[src/rtl/seq_detector_prog.sv]
// Programmable serial sequence detector with runtime pattern/length/overlap.
// Optional saturating match counter enabled by defining SEQDET_COUNT_EN.
module seq_detector_prog #(
   parameter int unsigned MAX_LEN = 8,
   parameter int unsigned CNT_W   = 8,
   parameter int unsigned LEN_W   = $clog2(MAX_LEN) + 1
) (
   input  logic               clk,
   input  logic               rst,
   input  logic               in_valid,
   input  logic               x,
   input  logic               cfg_load,
   input  logic [MAX_LEN-1:0] cfg_pattern,
   input  logic [LEN_W-1:0]   cfg_len,
   input  logic               cfg_overlap,
   input  logic               cnt_clr,
   output logic               z,
   output logic [CNT_W-1:0]   match_count
);

   localparam logic [LEN_W-1:0]   MAX_LEN_L = LEN_W'(MAX_LEN);
   localparam logic [LEN_W-1:0]   RST_LEN   = LEN_W'(4);
   localparam logic [MAX_LEN-1:0] RST_PAT   = MAX_LEN'(4'b1010);

   logic [MAX_LEN-1:0] hist;
   logic [LEN_W-1:0]   fill;
   logic [MAX_LEN-1:0] pat;
   logic [LEN_W-1:0]   len;
   logic               ovl;

   logic               accept;
   logic               match;
   logic [MAX_LEN-1:0] hist_nxt;
   logic [MAX_LEN-1:0] mask;
   logic [LEN_W:0]     fill_p1;
   logic [LEN_W-1:0]   fill_inc;
   logic [LEN_W-1:0]   len_clamp;
   logic               unused_hist_msb;

   assign unused_hist_msb = hist[MAX_LEN-1];

   // Match evaluation against the history as it will look after this bit
   always_comb begin
      accept   = in_valid & ~cfg_load;
      hist_nxt = {hist[MAX_LEN-2:0], x};
      fill_p1  = {1'b0, fill} + (LEN_W+1)'(1);
      fill_inc = (fill == MAX_LEN_L) ? fill : fill_p1[LEN_W-1:0];
      mask     = '0;
      for (int i = 0; i < int'(MAX_LEN); i++) begin
         mask[i] = (LEN_W'(i) < len);
      end
      match = accept && (fill_p1 >= {1'b0, len}) &&
              (((hist_nxt ^ pat) & mask) == '0);
      if (cfg_len == '0) begin
         len_clamp = LEN_W'(1);
      end else if (cfg_len > MAX_LEN_L) begin
         len_clamp = MAX_LEN_L;
      end else begin
         len_clamp = cfg_len;
      end
   end

   always_ff @(posedge clk or posedge rst) begin
      if (rst) begin
         hist <= '0;
         fill <= '0;
         z    <= 1'b0;
         pat  <= RST_PAT;
         len  <= RST_LEN;
         ovl  <= 1'b0;
      end else if (cfg_load) begin
         pat  <= cfg_pattern;
         len  <= len_clamp;
         ovl  <= cfg_overlap;
         hist <= '0;
         fill <= '0;
         z    <= 1'b0;
      end else if (accept) begin
         hist <= hist_nxt;
         // Non-overlapping mode demands len fresh bits before the next match
         fill <= (match && !ovl) ? '0 : fill_inc;
         z    <= match;
      end else begin
         z    <= 1'b0;
      end
   end

`ifdef SEQDET_COUNT_EN
   logic [CNT_W-1:0] cnt;

   always_ff @(posedge clk or posedge rst) begin
      if (rst) begin
         cnt <= '0;
      end else if (cnt_clr) begin
         cnt <= match ? CNT_W'(1) : '0;
      end else if (match && (cnt != '1)) begin
         cnt <= cnt + CNT_W'(1);
      end
   end

   assign match_count = cnt;
`else
   logic unused_cnt_clr;

   assign unused_cnt_clr = cnt_clr;
   assign match_count    = '0;
`endif

endmodule
[config.mk]
export PLATFORM = asap7
export DESIGN_NAME = seq_detector_prog
export DESIGN_NICKNAME = d
export VERILOG_FILES = /design/src/rtl/seq_detector_prog.sv
export SDC_FILE = /design/constraint.sdc
export NUM_CORES = 1
export LEC_CHECK = 0
export ABC_CLOCK_PERIOD_IN_PS = 415
export BUFFER_PORTS_ARGS = -buffer_cell BUFx2_ASAP7_75t_R
export CELL_PAD_IN_SITES_DETAIL_PLACEMENT = 1
export CELL_PAD_IN_SITES_GLOBAL_PLACEMENT = 1
export CORE_AREA = 1 1 8.1 8.3
export CORNER = BC
export CTS_BUF_LIST = BUFx8_ASAP7_75t_R
export DETAILED_ROUTE_END_ITERATION = 6
export DIE_AREA = 0 0 9.1 9.3
export PLACE_DENSITY = 0.9
export REMOVE_ABC_BUFFERS = 1
export SETUP_SLACK_MARGIN = 15.0
export SLEW_MARGIN = 20
export SYNTH_ARGS = -nofsm -noshare
export SYNTH_HDL_FRONTEND = slang
export SYNTH_SLANG_ARGS = --single-unit
[constraint.sdc]
# times in ps, capacitances in fF
create_clock -name clk -period 415 [get_ports clk]
set_clock_uncertainty 10 [all_clocks]
set_input_delay 83 -clock clk [delete_from_list [all_inputs] [get_ports clk]]
set_output_delay 83 -clock clk [all_outputs]
set_load 5 [all_outputs]
[asap7_excerpts/config.mk]
# From asap7/config.mk (excerpt)
# A value set with ?= is a default, which the design's own settings replace.
export DONT_USE_CELLS          = *x1p*_ASAP7* *xp*_ASAP7*
export DONT_USE_CELLS          += SDF* ICG*
export IO_PLACER_H             ?= M4
export IO_PLACER_V             ?= M5
export MIN_ROUTING_LAYER       ?= M2
export MIN_CLK_ROUTING_LAYER   ?= M4
export MAX_ROUTING_LAYER       ?= M7
[asap7_excerpts/tech.lef]
# From asap7/lef/asap7_tech_1x_201209.lef (excerpt)
LAYER M2
  TYPE ROUTING ;
  DIRECTION HORIZONTAL ;
  WIDTH 0.018 ;
  PITCH 0.045 0.036 ;
END M2
LAYER M3
  TYPE ROUTING ;
  DIRECTION VERTICAL ;
  PITCH 0.036 ;
  WIDTH 0.018 ;
END M3
LAYER M4
  TYPE ROUTING ;
  DIRECTION HORIZONTAL ;
  PITCH 0.048 ;
  WIDTH 0.024 ;
END M4
LAYER M5
  TYPE ROUTING ;
  DIRECTION VERTICAL ;
  PITCH 0.048 ;
  WIDTH 0.024 ;
END M5
LAYER M6
  TYPE ROUTING ;
  DIRECTION HORIZONTAL ;
  PITCH 0.064 ;
  WIDTH 0.032 ;
END M6
LAYER M7
  TYPE ROUTING ;
  DIRECTION VERTICAL ;
  PITCH 0.064 ;
  WIDTH 0.032 ;
  TYPE ROUTING ;
  DIRECTION VERTICAL ;
END M7
# From asap7/lef/asap7sc7p5t_28_R_1x_220121a.lef (excerpt)
SITE asap7sc7p5t
  CLASS CORE ;
  SIZE 0.054 BY 0.270 ;
END asap7sc7p5t
[asap7_excerpts/setRC.tcl]
# From asap7/setRC.tcl (excerpt)
# Resistance in kohm and capacitance in fF, per um of wire. Final timing uses extracted values instead.
set_layer_rc -layer M2 -resistance 4.62311E-02 -capacitance 1.84542E-01
set_layer_rc -layer M3 -resistance 3.63251E-02 -capacitance 1.53955E-01
set_layer_rc -layer M4 -resistance 2.03083E-02 -capacitance 1.89434E-01
set_layer_rc -layer M5 -resistance 1.93005E-02 -capacitance 1.71593E-01
set_layer_rc -layer M6 -resistance 1.18619E-02 -capacitance 1.76146E-01
set_layer_rc -layer M7 -resistance 1.25311E-02 -capacitance 1.47030E-01
set_wire_rc -signal -resistance 3.23151E-02 -capacitance 1.73323E-01
set_wire_rc -clock -resistance 5.13971E-02 -capacitance 1.44549E-01
[asap7_excerpts/cells.lib]
/* An excerpt, not the whole library; the values are those that the flow read. It holds, for a
   selection of cell families, the type with the most instances after synthesis (run 1). Some cells
   of the worst setup path after synthesis (run 1) are included. Delay tables are given for some
   arcs of that path. Where several tables fit an arc's edges, the slowest sets its delay; tables
   that set no delay on this path are left out. Units and nominal conditions, the same in each file,
   are given once. Everything else is left out. */
/* asap7/lib/NLDM/asap7sc7p5t_AO_RVT_FF_nldm_211120.lib.gz */
library (asap7sc7p5t_AO_RVT_FF_nldm_211120) {
  delay_model : table_lookup;
  capacitive_load_unit (1,ff);
  leakage_power_unit : "1pW";
  time_unit : "1ps";
  voltage_unit : "1V";
  nom_temperature : 0;
  nom_voltage : 0.77;
  operating_conditions (PVT_0P77V_0C) {
    process : 1;
    temperature : 0;
    voltage : 0.77;
  }
  lu_table_template (delay_template_7x7_x1) {
    variable_1 : input_net_transition;
    variable_2 : total_output_net_capacitance;
  }
  cell (AO32x1_ASAP7_75t_R) {
    area : 0.11664;
    pin (Y) {
      direction : output;
      function : "(A1 * A2 * A3) + (B1 * B2)";
      timing () {
        related_pin : "B1";
        timing_sense : positive_unate;
        timing_type : combinational;
        when : "(A1 * A2 * !A3 * B2)";
        cell_rise (delay_template_7x7_x1) {
          index_1 ("5, 10, 20, 40, 80, 160, 320");
          index_2 ("0.72, 1.44, 2.88, 5.76, 11.52, 23.04, 46.08");
          values ( \
            "16.8329, 19.613, 24.254, 32.4048, 47.7453, 77.9582, 138.234", \
            "18.3232, 21.0975, 25.7432, 33.883, 49.1919, 79.4527, 139.728", \
            "20.9916, 23.7609, 28.403, 36.5695, 51.9224, 82.1477, 142.43", \
            "25.0875, 27.9222, 32.6875, 40.9668, 56.3739, 86.591, 146.889", \
            "30.5432, 33.4858, 38.3202, 46.7112, 62.3064, 92.6008, 152.949", \
            "37.4331, 40.6787, 45.7846, 54.3027, 69.8692, 100.239, 161.05", \
            "45.7148, 49.4236, 55.0615, 64.0474, 79.7327, 110.122, 170.542" \
          );
        }
      }
    }
    pin (A1) {
      direction : input;
      capacitance : 0.555933;
    }
    pin (A2) {
      direction : input;
      capacitance : 0.469737;
    }
    pin (A3) {
      direction : input;
      capacitance : 0.517448;
    }
    pin (B1) {
      direction : input;
      capacitance : 0.485909;
    }
    pin (B2) {
      direction : input;
      capacitance : 0.443089;
    }
  }
}
/* asap7/lib/NLDM/asap7sc7p5t_INVBUF_RVT_FF_nldm_220122.lib.gz */
library (asap7sc7p5t_INVBUF_RVT_FF_nldm_211120) {
  cell (INVx1_ASAP7_75t_R) {
    area : 0.04374;
    leakage_power () {
      value : 32.6162;
    }
    pin (Y) {
      direction : output;
      function : "!A";
    }
    pin (A) {
      direction : input;
      capacitance : 0.683716;
    }
  }
}
/* asap7/lib/NLDM/asap7sc7p5t_SIMPLE_RVT_FF_nldm_211120.lib.gz */
library (asap7sc7p5t_SIMPLE_RVT_FF_nldm_250407) {
  lu_table_template (delay_template_7x7) {
    variable_1 : input_net_transition;
    variable_2 : total_output_net_capacitance;
  }
  cell (NAND2x1_ASAP7_75t_R) {
    area : 0.08748;
    cell_leakage_power : 73.0228;
    leakage_power () {
      value : 73.0228;
    }
    pin (Y) {
      direction : output;
      function : "(!A) + (!B)";
    }
    pin (A) {
      direction : input;
      capacitance : 1.07898;
    }
    pin (B) {
      direction : input;
      capacitance : 1.08055;
    }
  }
  cell (OR3x1_ASAP7_75t_R) {
    area : 0.08748;
    pin (Y) {
      direction : output;
      function : "(A) + (B) + (C)";
      timing () {
        related_pin : "B";
        timing_sense : positive_unate;
        timing_type : combinational;
        cell_fall (delay_template_7x7) {
          index_1 ("5, 10, 20, 40, 80, 160, 320");
          index_2 ("0.72, 1.44, 2.88, 5.76, 11.52, 23.04, 46.08");
          values ( \
            "19.2169, 21.7814, 26.0397, 33.4254, 47.1044, 73.8192, 127.044", \
            "20.2748, 22.8326, 27.0857, 34.4821, 48.1633, 74.8882, 128.115", \
            "22.4748, 25.0305, 29.2927, 36.6892, 50.3726, 77.0935, 130.352", \
            "25.9875, 28.6273, 33.0291, 40.5594, 54.3197, 81.0686, 134.302", \
            "31.447, 34.216, 38.7115, 46.3394, 60.2711, 87.1582, 140.417", \
            "40.3625, 43.3191, 47.9924, 55.8124, 69.782, 96.7108, 150.181", \
            "54.7927, 58.0733, 63.2417, 71.4313, 85.6963, 112.686, 165.906" \
          );
        }
      }
    }
    pin (A) {
      direction : input;
      capacitance : 0.653695;
    }
    pin (B) {
      direction : input;
      capacitance : 0.613187;
    }
    pin (C) {
      direction : input;
      capacitance : 0.646268;
    }
  }
  cell (XOR2x2_ASAP7_75t_R) {
    area : 0.16038;
    pin (Y) {
      direction : output;
      function : "(A * !B) + (!A * B)";
      timing () {
        related_pin : "B";
        timing_sense : non_unate;
        timing_type : combinational;
        cell_rise (delay_template_7x7) {
          index_1 ("5, 10, 20, 40, 80, 160, 320");
          index_2 ("1.44, 2.88, 5.76, 11.52, 23.04, 46.08, 92.16");
          values ( \
            "23.7563, 26.3745, 30.8549, 38.8895, 54.2573, 84.6917, 145.422", \
            "25.3921, 28.0178, 32.4869, 40.5247, 55.8974, 86.3347, 147.082", \
            "28.3523, 30.9757, 35.4471, 43.4804, 58.8523, 89.293, 150.045", \
            "32.7811, 35.3928, 39.8584, 47.8967, 63.2699, 93.7107, 154.458", \
            "39.2371, 41.8523, 46.3264, 54.3679, 69.7531, 100.177, 160.907", \
            "48.7828, 51.403, 55.8866, 63.9474, 79.327, 109.777, 170.522", \
            "63.5591, 66.2051, 70.6985, 78.7952, 94.2042, 124.651, 185.44" \
          );
        }
      }
    }
    pin (A) {
      direction : input;
      capacitance : 0.995826;
    }
    pin (B) {
      direction : input;
      capacitance : 1.08174;
    }
  }
}
/* asap7/lib/NLDM/asap7sc7p5t_SEQ_RVT_FF_nldm_220123.lib */
library (asap7sc7p5t_SEQ_RVT_FF_nldm_220123) {
  cell (DFFASRHQNx1_ASAP7_75t_R) {
    area : 0.37908;
    leakage_power () {
      value : 190.671;
    }
    pin (QN) {
      direction : output;
      function : "IQN";
    }
    pin (CLK) {
      direction : input;
      capacitance : 0.503152;
    }
    pin (D) {
      direction : input;
      capacitance : 0.623429;
    }
    pin (RESETN) {
      direction : input;
      capacitance : 0.802909;
    }
    pin (SETN) {
      direction : input;
      capacitance : 1.16446;
    }
    ff (IQN,IQNN) {
      clear : "!SETN";
      clocked_on : "CLK";
      next_state : "!D";
      preset : "!RESETN";
    }
  }
}
### After elaboration in Yosys (flattened, before gate mapping)

Index checks and enable logic that the tools add are counted.

| operators by class | value |
|---|---|
| add/sub/neg operators | 1 |
| multipliers | 0 |
| div/mod/pow operators | 0 |
| $lt $le $gt $ge | 10 |
| equal/unequal tests | 2 |
| shifts and indexed selects | 0 |
| mux-type cells | 10 |
| bitwise gates (word level) | 4 |
| reductions and logical operators | 8 |

Operators with widths:

| operator | count |
|---|---|
| two-way mux 4 bit | 6 |
| < comparator 3 x 4 -> 1 bit, first input constant | 4 |
| two-way mux 7 bit | 2 |
| AND 8 bit | 1 |
| zero test 8 bit | 1 |
| < comparator 1 x 4 -> 1 bit, first input constant | 2 |
| < comparator 2 x 4 -> 1 bit, first input constant | 2 |
| XOR 8 bit | 1 |
| adder 4 x 1 -> 5 bit, second input constant | 1 |
| greater-or-equal comparator 5 x 4 -> 1 bit | 1 |
| equality test 4 bit, second input constant | 1 |
| greater-than comparator 4 bit, second input constant | 1 |
| zero test 4 bit | 1 |
| logical AND 1 bit | 3 |
| inequality test 3 x 2 -> 1 bit, second input constant | 1 |
| two-way mux 1 bit | 2 |
| AND reduction 2 bit | 1 |
| nonzero test 2 bit | 1 |
| AND 1 bit | 1 |
| zero test 1 bit | 1 |
| inverter 1 bit | 1 |

| storage, ports and cells | value |
|---|---|
| bits in registers | 25 |
| bits in latches | 0 |
| RAM bits | 0 |
| bits in read-only memories | 0 |
| input bits | 19 |
| output and inout bits | 9 |
| word-level logic and storage cells | 41 |
| memories | 0 |

### Depth between registers and ports, before layout

Gate-level depths: netlist (run 1).

| depth | value |
|---|---|
| word-level depth | 8 |
| gate-level depth with buffers | 7 |
| gate-level depth less buffers | 6 |

### Least setup slack after synthesis (run 1)

Ideal clock, no wire load.

| path | value |
|---|---|
| path kind | input-to-reg |
| start | input x |
| end | register fill[2] |
| setup time | 5.7 ps |
| data arrival time | 199.8 ps |
| data required time | 399.3 ps |
| path slack | 199.5 ps |
| stages on the path | 6 |
| buffers on the path | 0 |
| path through | XOR2x2 -> AO32x1 -> OAI21x1 -> OR3x1 -> OA31x2 -> AO221x2 |

| between the ends | value |
|---|---|
| cells in the longest elaborated chain, start to end | 8 |

Ends and longest elaborated chain:

| element | line | text |
|---|---|---|
| start: declaration | 11 | `input logic x,` |
| XOR 8 bit * | 53 | `(((hist_nxt ^ pat) & mask) == '0);` |
| AND 8 bit * | 53 |  |
| zero test 8 bit * | 53 |  |
| logical AND 1 bit * | 52 | `match = accept && (fill_p1 >= {1'b0, len}) &&` |
| logical AND 1 bit * | 81 | `fill <= (match && !ovl) ? '0 : fill_inc;` |
| two-way mux 4 bit | 81 |  |
| two-way mux 4 bit | 78 | `end else if (accept) begin` |
| two-way mux 4 bit | 71 | `end else if (cfg_load) begin` |
| end signal: assignment | 81 |  |
| end: declaration | 26 | `logic [LEN_W-1:0] fill;` |

Every way passes the cells marked *; elsewhere a longest branch is shown, timed or not. The select of a mux whose other input is x is not followed.
A chain may end at the register's enable or synchronous reset.

### Worst setup path after layout (run 1)

| path | value |
|---|---|
| start | register fill[1] |
| end | register fill[1] |

| between the ends | value |
|---|---|
| cells in the longest elaborated chain, start to end | 8 |

Ends and longest elaborated chain:

| element | line | text |
|---|---|---|
| adder 4 x 1 -> 5 bit | 46 | `fill_p1 = {1'b0, fill} + (LEN_W+1)'(1);` |
| greater-or-equal comparator 5 x 4 -> 1 bit | 52 |  |
| logical AND 1 bit (2 in series) | 52 |  |
| logical AND 1 bit | 81 |  |
| two-way mux 4 bit | 81 |  |
| two-way mux 4 bit | 78 |  |
| two-way mux 4 bit | 71 |  |

Parallel ways exist; a longest one is shown, timed or not. The select of a mux whose other input is x is not followed.

### Cells and area after synthesis (run 1), for the excerpt's cell types

Cells by type:

| cell | count | area (um^2) |
|---|---|---|
| DFFASRHQNx1 | 25 | 9.477 |
| INVx1 | 20 | 0.875 |
| NAND2x1 | 18 | 1.575 |
| XOR2x2 | 5 | 0.802 |
| OR3x1 | 5 | 0.437 |
| AO32x1 | 4 | 0.467 |
| types not in the excerpt (24) | 75 | 8.106 |
| total | 152 | 21.739 |

### Cell delays on the worst setup path before layout (run 1)

Ideal clock, no wire load.

| start of the path | value |
|---|---|
| path kind | input-to-reg |
| arrival at the input port | 83.0 ps |

Arc by arc:

| cell | timing arc | transitions | slew at the input (ps) | fanout | output load (fF) | arc delay (ps) |
|---|---|---|---|---|---|---|
| XOR2x2 | B->Y | fall->rise | 0.0 | 2 | 1.06 | 21.4 |
| AO32x1 | B1->Y | rise->rise | 8.0 | 1 | 1.38 | 20.3 |
| OAI21x1 | B->Y | rise->fall | 13.7 | 2 | 1.23 | 9.7 |
| OR3x1 | B->Y | fall->fall | 11.8 | 1 | 1.16 | 22.2 |
| OA31x2 | A3->Y | fall->fall | 10.7 | 4 | 2.04 | 19.1 |
| AO221x2 | B2->Y | fall->fall | 11.3 | 1 | 0.62 | 24.1 |

| end of the path | value |
|---|---|
| data arrival time | 199.8 ps |
| data required time | 399.3 ps |
| path slack | 199.5 ps |

==> results of run 1 <==
worst paths after layout:
kind / startpoint / to / slack, ps / cells after the start
max: fill[1]$_DFFE_PP0P_ / fill[1]$_DFFE_PP0P_ / 193 / 5
min: rst / pat[0]$_DFFE_PP0P_ / 33 / 2
max reg2reg: fill[1]$_DFFE_PP0P_ / fill[1]$_DFFE_PP0P_ / 193 / 5
min reg2reg: pat[3]$_DFFE_PP1P_ / pat[3]$_DFFE_PP1P_ / 39 / 2
max in group asynchronous: rst / len[2]$_DFFE_PP1P_ / 300 / 3
min in group clk: pat[3]$_DFFE_PP1P_ / pat[3]$_DFFE_PP1P_ / 39 / 2
power by group through the flow:
| stage | sequential, uW | clock [uW] | combinational (uW) |
|---|---|---|---|
| 2_1_floorplan | 98.0 | 0 | 59.0 |
| 3_3_place_gp | 100 | 0 | 68.2 |
| 3_5_place_dp | 101 | 0 | 68.6 |
| 4_1_cts | 99.1 | 63.3 | 68.8 |
| 5_1_grt | 99.8 | 65.2 | 72.0 |
| 6_report | 99.0 | 62.6 | 69.0 |
routing by layer:
metal | vias up | global-route usage (%) | part of all wire, %
M7 | - | 0 | 0
M6 | 0 | 0 | 0
M5 | 0 | 1.50 | 3.1
M4 | 20 | 1.76 | 7.3
M3 | 72 | 13.2 | 53
M2 | 820 | 12.0 | 36
M1 | 559 | - | -
logic make-up (layout without fill, tap and decap cells):
| logic type | after synthesis | after routing | synth area share (%) |
|---|---|---|---|
| buf+inv | 35 | 45 | 9.86 |
| compound gates | 46 | 46 | 25.1 |
| flops | 25 | 25 | 43.6 |
| xor+xnor | 8 | 8 | 5.90 |
| fa+ha+maj | 1 | 1 | 0.604 |
| other cells | 2 | 33 | 0.402 |
| simple gates | 35 | 35 | 14.6 |
metrics by stage:
step                      std cells  hold slack (ps)  setup WS, ps  cell area [sq um]  utilization (%)
after floorplan                 169             37.2           131               21.9                -
after global placement          241             38.7           180               24.9             50.2
after detailed placement        241             39.6           179               24.9             50.2
after CTS                       245             34.0           194               25.5             51.4
after global routing            245             33.0           191               25.5             51.4
final                           245             32.8           193               25.5             51.4
Yosys cell counts:
cell type | number | area (sq um)
INVx1 | 20 | 0.875
AO22x1 | 3 | 0.394
OR3x1 | 5 | 0.437
INVx5 | 1 | 0.102
AOI211x1 | 1 | 0.175
NAND2x1 | 18 | 1.57
AND2x2 | 1 | 0.0875
AO221x2 | 2 | 0.321
OA211x2 | 10 | 1.17
OR2x2 | 2 | 0.175
BUFx2 | 12 | 0.875
OAI22x1 | 1 | 0.146
AO32x1 | 4 | 0.467
BUFx6f | 2 | 0.292
DFFASRHQNx1 | 25 | 9.48
OAI21x1 | 5 | 0.583
NOR2x1 | 1 | 0.0875
MAJx2 | 1 | 0.131
TIELOx1 | 1 | 0.0437
OA31x2 | 1 | 0.219
AO21x1 | 3 | 0.262
NOR2x2 | 1 | 0.146
XOR2x2 | 5 | 0.802
OA22x2 | 2 | 0.292
AND4x1 | 1 | 0.102
OA21x2 | 14 | 1.43
OR4x1 | 2 | 0.204
AND3x1 | 4 | 0.350
TIEHIx1 | 1 | 0.0437
XNOR2x2 | 3 | 0.481
critical path: stages, from the launching register on:
cell         delay (ps)
DFFASRHQNx1          70
OA211x2              45
OA22x2               19
OA21x2               18
OR4x1                29
AO221x2              26
sequential cells by signal (all words and copies together), names as in the netlist:
name  cells
hist      7
fill      4
pat       8
ovl       1
z         1
len       4
cell type report:
type                       instances  share of cell area, %
tie                               33                   5.66
inverter                          21                   3.83
tap                               52                   5.94
clock inverter                     1                  0.229
multi-input combinational         90                   39.3
sequential                        25                   37.1
timing repair buffer              20                   5.83
clock buffer                       3                   2.06
==> results.md, run 1 <==
- GRT Total Usage: between 5 and 6%
- Vias in the first global route: roughly 1500
- Sequential cell area: approximately 9.5 sq um
- Wirelength per Cell: between 1.5 and 2 um
- Minimum clock period: ~220 ps
- Ant diodes: 0
- Psw: 79.0 uW
- Reg power frac: between 40 and 50%
- Largest net degree at the start of global routing: 34
- CTS buffer count: 3
- Critical Path RT: about 440 ps
- Synthesized area: about 22 sq um
- I/O Pins: 28
- Clock Latency Late Sink: roughly 35 ps
- Worst Tran Pin Value: 73.1 ps
- PD cells: about 9000 nW/um^2
- DP HPWL: between 200 and 300 um
- Hold WC Path Type: in2async
- RSZ-0062 raised after global routing: false
- Post-CTS Setup Bufs: 0
- Layout Nets: 213
- Remaining DRCs: 0
- Cell variety after synth: 30
- Core area: approximately 50 sq um
- Crit-path max FO: 7
- Peak Freq: 4510 MHz
- Die height: a little over 9 um
- Multi-input gate area: around 10 sq um
- First-pass GRT wire length: 653 um
- Clk buf depth: 2
- Final setup fails: 0
- TNS Setup: 0 ps
- Share of the yosys chip area belonging to registers: between 40% and 50%
- Commonest cells after routing, fill and taps aside: DFFASRHQNx1, TIEHIx1, INVx1
- Mapped Cells: 152
- Routed Antenna Nets: 0
- Placer Congestion: approximately 0.49
- Combinational Power Share: approximately 30%
- Fin. Hold Viols: 0
- Placement row count: 26
- M3 routed WL: about 200 um
- DIE WIDTH: ~9.1 um
- DRT Pass-1 Iters: 2
- Clk root buf: BUFx8
- Internal power: around 150 uW
- Slew HR: between 70% and 80%
- Clock-pin slew on the worst setup and hold paths: 14 ps
- Initial Util: 43.8%
- Initial DRC count: 34
- Avg Cell Area, Syn: approximately 0.14 sq um
- Fraction of layout cells with a size suffix above 1: between 30% and 40%
- Worst Setup End Kind: register
- Area delta synth->final: 17.4%
- Buffers on Ports: 18
- Fin crit share: around 53%
- CTS resizes: 0
- Number of fill cells: about 360
- H-tree Lvls: 1
- Global route overflow: 0
- Total die area: roughly 85 sq um
- Arrival time worst endpoint: approximately 240 ps
- Power Total: 231 uW
- Clock group share of total power: between 20% and 30%
- Max cap viols: 0
- Setup CP Type: reg2reg
- Worst Setup Start Kind: register
- M4 Routed Length: 28 um
- M2 wire length: roughly 140 um
- Switching Share: about 34%
- VDD IR max: just over 2 mV
- Outcome: finished, final reports clean
- Pleak: 0.0117 uW
- DRT Wirelength: between 300 and 400 um
- CTS Sinks: 25
- Yosys warnings: 1
- TritonCTS clock tree: built
- DR vias/cell: between 6 and 7
- Via count: 1471
- CTS Hold Buffers Added: 0
- Slew Viols, Final: 0
- Yosys reg bits: 25
(Power assumes the default switching activity.)
==> run 2, diff against run 1 <==
--- a/config.mk
+++ b/config.mk
@@ -5,7 +5,7 @@
 export SDC_FILE = /design/constraint.sdc
 export NUM_CORES = 1
 export LEC_CHECK = 0
-export ABC_CLOCK_PERIOD_IN_PS = 415
+export ABC_CLOCK_PERIOD_IN_PS = 210
 export BUFFER_PORTS_ARGS = -buffer_cell BUFx2_ASAP7_75t_R
 export CELL_PAD_IN_SITES_DETAIL_PLACEMENT = 1
 export CELL_PAD_IN_SITES_GLOBAL_PLACEMENT = 1
==> constraint.sdc (replaced) <==
# times in ps, capacitances in fF
create_clock -name clk -period 210 [get_ports clk]
set_clock_uncertainty 10 [all_clocks]
set_input_delay 42 -clock clk [delete_from_list [all_inputs] [get_ports clk]]
set_output_delay 42 -clock clk [all_outputs]
set_load 5 [all_outputs]
==> run 2 against run 1 <==
  * Flip-flop and latch count is the same
  * Register-to-register slack lost 190 ps
  * Largest cell class unchanged
  * Worst hold slack worse by 23 ps
  * Critical path depth up 1
==> results.md, run 2 (same netlist as run 1, synthesis figures left out) <==
- Largest net degree at the start of global routing: 34 (unchanged)
- Fin crit share: 98.6% (was 53.4%)
- Hold path startpoint: cfg_pattern[1]
- Fin. Hold Viols: 0 (unchanged)
- Wirelength per Cell: 1.65 um (was 1.56 um)
- DIE WIDTH: 9.10 um (unchanged)
- Area delta synth->final: 21.6% (was 17.4%)
- Slew Viols, Final: 0 (unchanged)
- VDD IR max: 4.26 mV (was 2.04 mV)
- Peak Freq: 4830 MHz (was 4510 MHz)
- Reg power frac: 38.9% (was 42.9%)
- Placement row count: 26 (unchanged)
- Vias in the first global route: 1511 (was 1467)
- Minimum clock period: 207 ps (was 222 ps)
- Arrival time worst endpoint: 229 ps (was 243 ps)
- Initial DRC count: 31 (was 34)
- Routed Antenna Nets: 0 (unchanged)
- Final setup fails: 0 (unchanged)
- Hold endpoint: pat[1]$_DFFE_PP1P_
- Critical Path RT: 232 ps (was 436 ps)
- GRT Total Usage: 6.58% (was 5.92%)
- Die height: 9.30 um (unchanged)
- Worst Setup Start Kind: register (unchanged)
- Pre-CTS WS: 7.48 ps (was 179 ps)
- Outcome: finished, final reports clean (unchanged)
- Dpl cells: 249 (was 241)
- Initial Util: 43.8% (unchanged)
- Fraction of layout cells with a size suffix above 1: 37.4% (was 34.7%)
- I/O Pins: 28 (unchanged)
- Slew HR: 70.7% (was 77.2%)
- Pleak: 0.0125 uW (was 0.0117 uW)
- Clk root buf: BUFx8 (unchanged)
- CTS resizes: 0 (unchanged)
- R2R setup slack: 3 ps (was 193 ps)
- Global route overflow: 0 (unchanged)
- DRT Pass-1 Iters: 3 (was 2)
- Final std cells w/o fill: 255 (was 245)
- Critical path's largest stage delay: 59 ps (was 70 ps)
- H-tree Lvls: 1 (unchanged)
- Cell Area, Placed: 25.7 sq um (was 24.9 sq um)
- PD cells: 18000 nW/um^2 (was 9040 nW/um^2)
- Crit-path max FO: 6 (was 7)
- Clock Latency Late Sink: 35 ps (about the same)
- Remaining DRCs: 0 (unchanged)
- Ant diodes: 0 (unchanged)
- Core area: 49.7 sq um (unchanged)
- Largest registers: pat x8, hist x7 (unchanged)
- Worst path bufs/invs: 1 (was 0)
- Max reg flops: 8 (unchanged)
- RR Startpoint: fill[0]$_DFFE_PP0P_ (was fill[1]$_DFFE_PP0P_)
- Cell Chain, Critical Path: INVx1 > OA211x2 > OA22x2 > OA21x2 > OR4x1 > AO221x2 (was OA211x2 > OA22x2 > OA21x2 > OR4x1 > AO221x2)
- Power Total: 476 uW (was 231 uW)
- Total die area: 84.6 sq um (unchanged)
- CTS Sinks: 25 (unchanged)
- Via count: 1544 (was 1471)
- Placer Congestion: 0.496 (was 0.487)
- TritonCTS clock tree: built (unchanged)
- DR vias/cell: 6.05 (was 6.00)
- Buffers on Ports: 18 (unchanged)
- CTS buffer count: 3 (unchanged)
- Hold path cells: 2
- DRT Wirelength: 422 um (was 383 um)
- Most flops, register: pat (unchanged)
- Hold WC Path Type: in2reg (was in2async)
- Setup CP Type: reg2reg (unchanged)
- Clock-pin slew on the worst setup and hold paths: 13 ps (was 14 ps)
- Critical path's slowest cell: DFFASRHQNx1 (unchanged)
- Internal power: 315 uW (was 152 uW)
- Delay-heaviest family, CP: compound AO/OA/AOI/OAI gates (unchanged)
- R2r endpoint: fill[2]$_DFFE_PP0P_ (was fill[1]$_DFFE_PP0P_)
- Clock group share of total power: 25.8% (was 27.2%)
- RSZ-0062 raised after global routing: true (was false)
- Hold slack: 9.88 ps (was 32.8 ps)
- First-pass GRT wire length: 697 um (was 653 um)
- Worst Setup End Kind: register (unchanged)
- Layout Nets: 223 (was 213)
- Psw: 161 uW (was 79.0 uW)
- Clk buf depth: 2 (unchanged)
- Max cap viols: 0 (unchanged)
- Switching Share: 33.8% (was 34.3%)
- Worst Tran Pin Value: 93.8 ps (was 73.1 ps)
- Commonest cells after routing, fill and taps aside: DFFASRHQNx1, TIEHIx1, INVx1 (unchanged)
- DP HPWL: 325 um (was 295 um)
- Design area: 26.4 sq um (was 25.5 sq um)
- Combinational Power Share: 35.2% (was 29.9%)
- Setup ws final: 2.88 ps (was 193 ps)
- Worst Reg-to-Reg Cells: 6 (was 5)
run 2: how the worst max path moves through the flow:
stage,start,end,cells after the start
final,fill[0]$_DFFE_PP0P_,fill[2]$_DFFE_PP0P_,6
after global routing,fill[0]$_DFFE_PP0P_,fill[2]$_DFFE_PP0P_,6
after CTS,fill[0]$_DFFE_PP0P_,fill[2]$_DFFE_PP0P_,6
after detailed placement,fill[0]$_DFFE_PP0P_,fill[2]$_DFFE_PP0P_,6
after global placement,fill[0]$_DFFE_PP0P_,fill[2]$_DFFE_PP0P_,6
after floorplan,cfg_load,fill[1]$_DFFE_PP0P_,6
run 2: area by class of cell:
type                       instances  area (sq um)
fill                             348          23.2
multi-input combinational         90          10.0
sequential                        25          9.48
timing repair buffer              30          2.42
tap                               52          1.52
tie                               33          1.44
inverter                          21         0.977
clock buffer                       3         0.525
clock inverter                     1        0.0437
run 2: routing by layer:
layer | up-vias | part of all wire [%] | track usage [%] | wire length (um)
M4 | 19 | 7.8 | 1.86 | 33
M6 | 0 | 0 | 0 | 0
M7 | - | 0 | 0 | 0
M2 | 862 | 36 | 14.0 | 151
M5 | 0 | 3.8 | 2.20 | 16
M3 | 84 | 53 | 13.8 | 222
M1 | 579 | - | - | -
run 2: repair_timing:
action / in CTS / in global routing
hold buffers: 0 / 0
pin swaps: 0 / 1
setup endpoints to repair: 3 / 5
gates cloned: 0 / 0
setup buffers: 1 / 1
run 2: through the flow:
stage | setup TNS, ps | util, %
finish | 0 | 53.2
global route | 0 | 53.2
CTS | 0 | 53.1
detailed placement | 0 | 51.7
global placement | 0 | 51.7
floorplan | -128 | -
run 2: power by group through the flow:
stage / logic, uW / registers, uW / clock network (uW)
final: 168 / 185 / 123
after detailed placement: 163 / 188 / 0
after global placement: 162 / 188 / 0
after CTS: 166 / 185 / 125
after floorplan: 117 / 194 / 0
after global routing: 175 / 187 / 130
==> run 3, diff against run 2 <==
--- a/config.mk
+++ b/config.mk
@@ -11,7 +11,6 @@
 export CELL_PAD_IN_SITES_GLOBAL_PLACEMENT = 1
 export CORE_AREA = 1 1 8.1 8.3
 export CORNER = BC
-export CTS_BUF_LIST = BUFx8_ASAP7_75t_R
 export DETAILED_ROUTE_END_ITERATION = 6
 export DIE_AREA = 0 0 9.1 9.3
 export PLACE_DENSITY = 0.9
==> run 3 against run 2 <==
  * Cell count grew 0.39%
  * Combinational power is essentially flat
  * Highest routed layer unchanged
  * Critical endpoint unchanged
  * Flip-flop and latch count is the same
  * Setup slack gained 2.7 ps
==> results.md, run 3 (same netlist as run 1, synthesis figures left out) <==
- Outcome: finished, final reports clean (unchanged)
- Clock-pin slew on the worst setup and hold paths: 32 ps (was 13 ps)
- Initial Util: 43.8% (unchanged)
- RSZ-0062 raised after global routing: true (unchanged)
- Placer Congestion: 0.496 (unchanged)
- RR Startpoint: fill[0]$_DFFE_PP0P_ (unchanged)
- DRT Wirelength: 414 um (was 422 um)
- DIE WIDTH: 9.10 um (unchanged)
- TritonCTS clock tree: built (unchanged)
- Peak Freq: 4890 MHz (was 4830 MHz)
- Hold path cells: 2 (unchanged)
- PD cells: 16500 nW/um^2 (was 18000 nW/um^2)
- Total die area: 84.6 sq um (unchanged)
- Slew HR: 70.5% (was 70.7%)
- Initial DRC count: 4 (was 31)
- CTS resizes: 0 (unchanged)
- R2r endpoint: fill[2]$_DFFE_PP0P_ (unchanged)
- Switching Share: 36.6% (was 33.8%)
- Critical Path RT: 238 ps (was 232 ps)
- First-pass GRT wire length: 685 um (was 697 um)
- DP HPWL: 325 um (unchanged)
- Crit-path max FO: 6 (unchanged)
- Placement row count: 26 (unchanged)
- VDD IR max: 3.77 mV (was 4.26 mV)
- Number of fill cells: 352 (was 348)
- Fin crit share: 97.3% (was 98.6%)
- R2R setup slack: 6 ps (was 3 ps)
- Final core utilization: 53.0% (was 53.2%)
- DR vias/cell: 5.92 (was 6.05)
- Setup ws final: 5.59 ps (was 2.88 ps)
- Minimum clock period: 204 ps (was 207 ps)
- Die height: 9.30 um (unchanged)
- Worst Setup End Kind: register (unchanged)
- CTS buffer count: 3 (unchanged)
- Hold endpoint: pat[4]$_DFFE_PP0P_ (was pat[1]$_DFFE_PP1P_)
- Psw: 159 uW (was 161 uW)
- Setup CP Type: reg2reg (unchanged)
- Worst Tran Pin Value: 94.2 ps (was 93.8 ps)
- Worst Setup Start Kind: register (unchanged)
- CP startpoint: fill[0]$_DFFE_PP0P_ (unchanged)
- Largest registers: pat x8, hist x7 (unchanged)
- Commonest cells after routing, fill and taps aside: DFFASRHQNx1, TIEHIx1, BUFx2 (was DFFASRHQNx1, TIEHIx1, INVx1)
- Area delta synth->final: 21.0% (was 21.6%)
- Combinational Power Share: 39.1% (was 35.2%)
- Vias in the first global route: 1510 (was 1511)
- Clk buf depth: 2 (unchanged)
- Hold WC Path Type: in2reg (unchanged)
- Global route overflow: 0 (unchanged)
- DRT Pass-1 Iters: 3 (unchanged)
- Wirelength per Cell: 1.62 um (was 1.65 um)
- Fin. Hold Viols: 0 (unchanged)
- I/O Pins: 28 (unchanged)
- Buffers on Ports: 18 (unchanged)
- Max cap viols: 0 (unchanged)
- Clk root buf: BUFx2 (was BUFx8)
- Remaining DRCs: 0 (unchanged)
- Core area: 49.7 sq um (unchanged)
- Routed Antenna Nets: 0 (unchanged)
- Internal power: 275 uW (was 315 uW)
- Pleak: 0.0124 uW (was 0.0125 uW)
- CTS Hold Buffers Added: 0 (unchanged)
- Final setup fails: 0 (unchanged)
- Power Total: 434 uW (was 476 uW)
- Ant diodes: 0 (unchanged)
- Worst Reg-to-Reg Cells: 6 (unchanged)
- Slew Viols, Final: 0 (unchanged)
- H-tree Lvls: 1 (unchanged)
- Most flops, register: pat (unchanged)
- Hold slack: 5.65 ps (was 9.88 ps)
- Arrival time worst endpoint: 232 ps (was 229 ps)
- Pre-CTS WS: 7.48 ps (unchanged)
- Reg power frac: 42.3% (was 38.9%)
- Via count: 1515 (was 1544)
- GRT Total Usage: 6.42% (was 6.58%)
- Fraction of layout cells with a size suffix above 1: 38.2% (was 37.4%)
- Hold path startpoint: cfg_pattern[4] (was cfg_pattern[1])
- Largest net degree at the start of global routing: 34 (unchanged)
- Clock group share of total power: 18.6% (was 25.8%)
- Layout Nets: 224 (was 223)
- Clock Latency Late Sink: 37 ps (was 35 ps)
- Max reg flops: 8 (unchanged)
- TNS Setup: 0 ps (unchanged)
- CTS Sinks: 25 (unchanged)
[run 3: cell count changes in the layout (fill, tap and decap cells not counted)]
cell	change
BUFx8	-3
INVx1	-1
BUFx2	+4
BUFx6f	+1
[run 3: worst max path at each step]
stage                               end  cells past startpoint
finish              fill[2]$_DFFE_PP0P_                      6
global placement    fill[2]$_DFFE_PP0P_                      6
floorplan           fill[1]$_DFFE_PP0P_                      6
global route        fill[2]$_DFFE_PP0P_                      6
detailed placement  fill[2]$_DFFE_PP0P_                      6
CTS                 fill[2]$_DFFE_PP0P_                      6
[run 3: metal layers]
layer  routed length (um)  up-vias  global-route usage, %
M1                      -      581                      -
M2                    150      859                   14.0
M3                    221       56                   13.4
M4                     27       19                   1.86
M5                     14        0                   1.90
M6                      0        0                      0
M7                      0        -                      0
[run 3: metrics by stage]
stage	instances	cell area [sq um]
CTS	255	26.2
global route	256	26.3
floorplan	169	21.9
global placement	249	25.7
finish	256	26.3
detailed placement	249	25.7
[run 3: power by group through the flow]
stage	Sequential [uW]	Combinational [uW]	Clock, uW
4_1_cts	183	167	82.2
3_5_place_dp	188	163	0
6_report	183	170	80.6
2_1_floorplan	194	117	0
3_3_place_gp	188	162	0
5_1_grt	185	177	87.4
[run 3: cell type report]
type | count | area, sq um | share of cell area [%]
Timing Repair Buffer | 31 | 2.57 | 9.76
Tap cell | 52 | 1.52 | 5.76
Clock buffer | 4 | 0.292 | 1.11
Inverter | 21 | 0.977 | 3.71
Tie cell | 33 | 1.44 | 5.49
Multi-Input combinational cell | 90 | 10.0 | 38.1
Sequential cell | 25 | 9.48 | 36.0
[run 3: timing repair]
action                                  in CTS  in global routing
endpoints found under the setup margin       5                  5
pin swaps                                    0                  1
setup buffers                                2                  1
[run 3: critical path, stage by stage, from the launching register on]
cell and delay (ps):
DFFASRHQNx1 63, INVx1 13, OA211x2 28, OA22x2 19, OA21x2 18, OR4x1 28
AO221x2 26
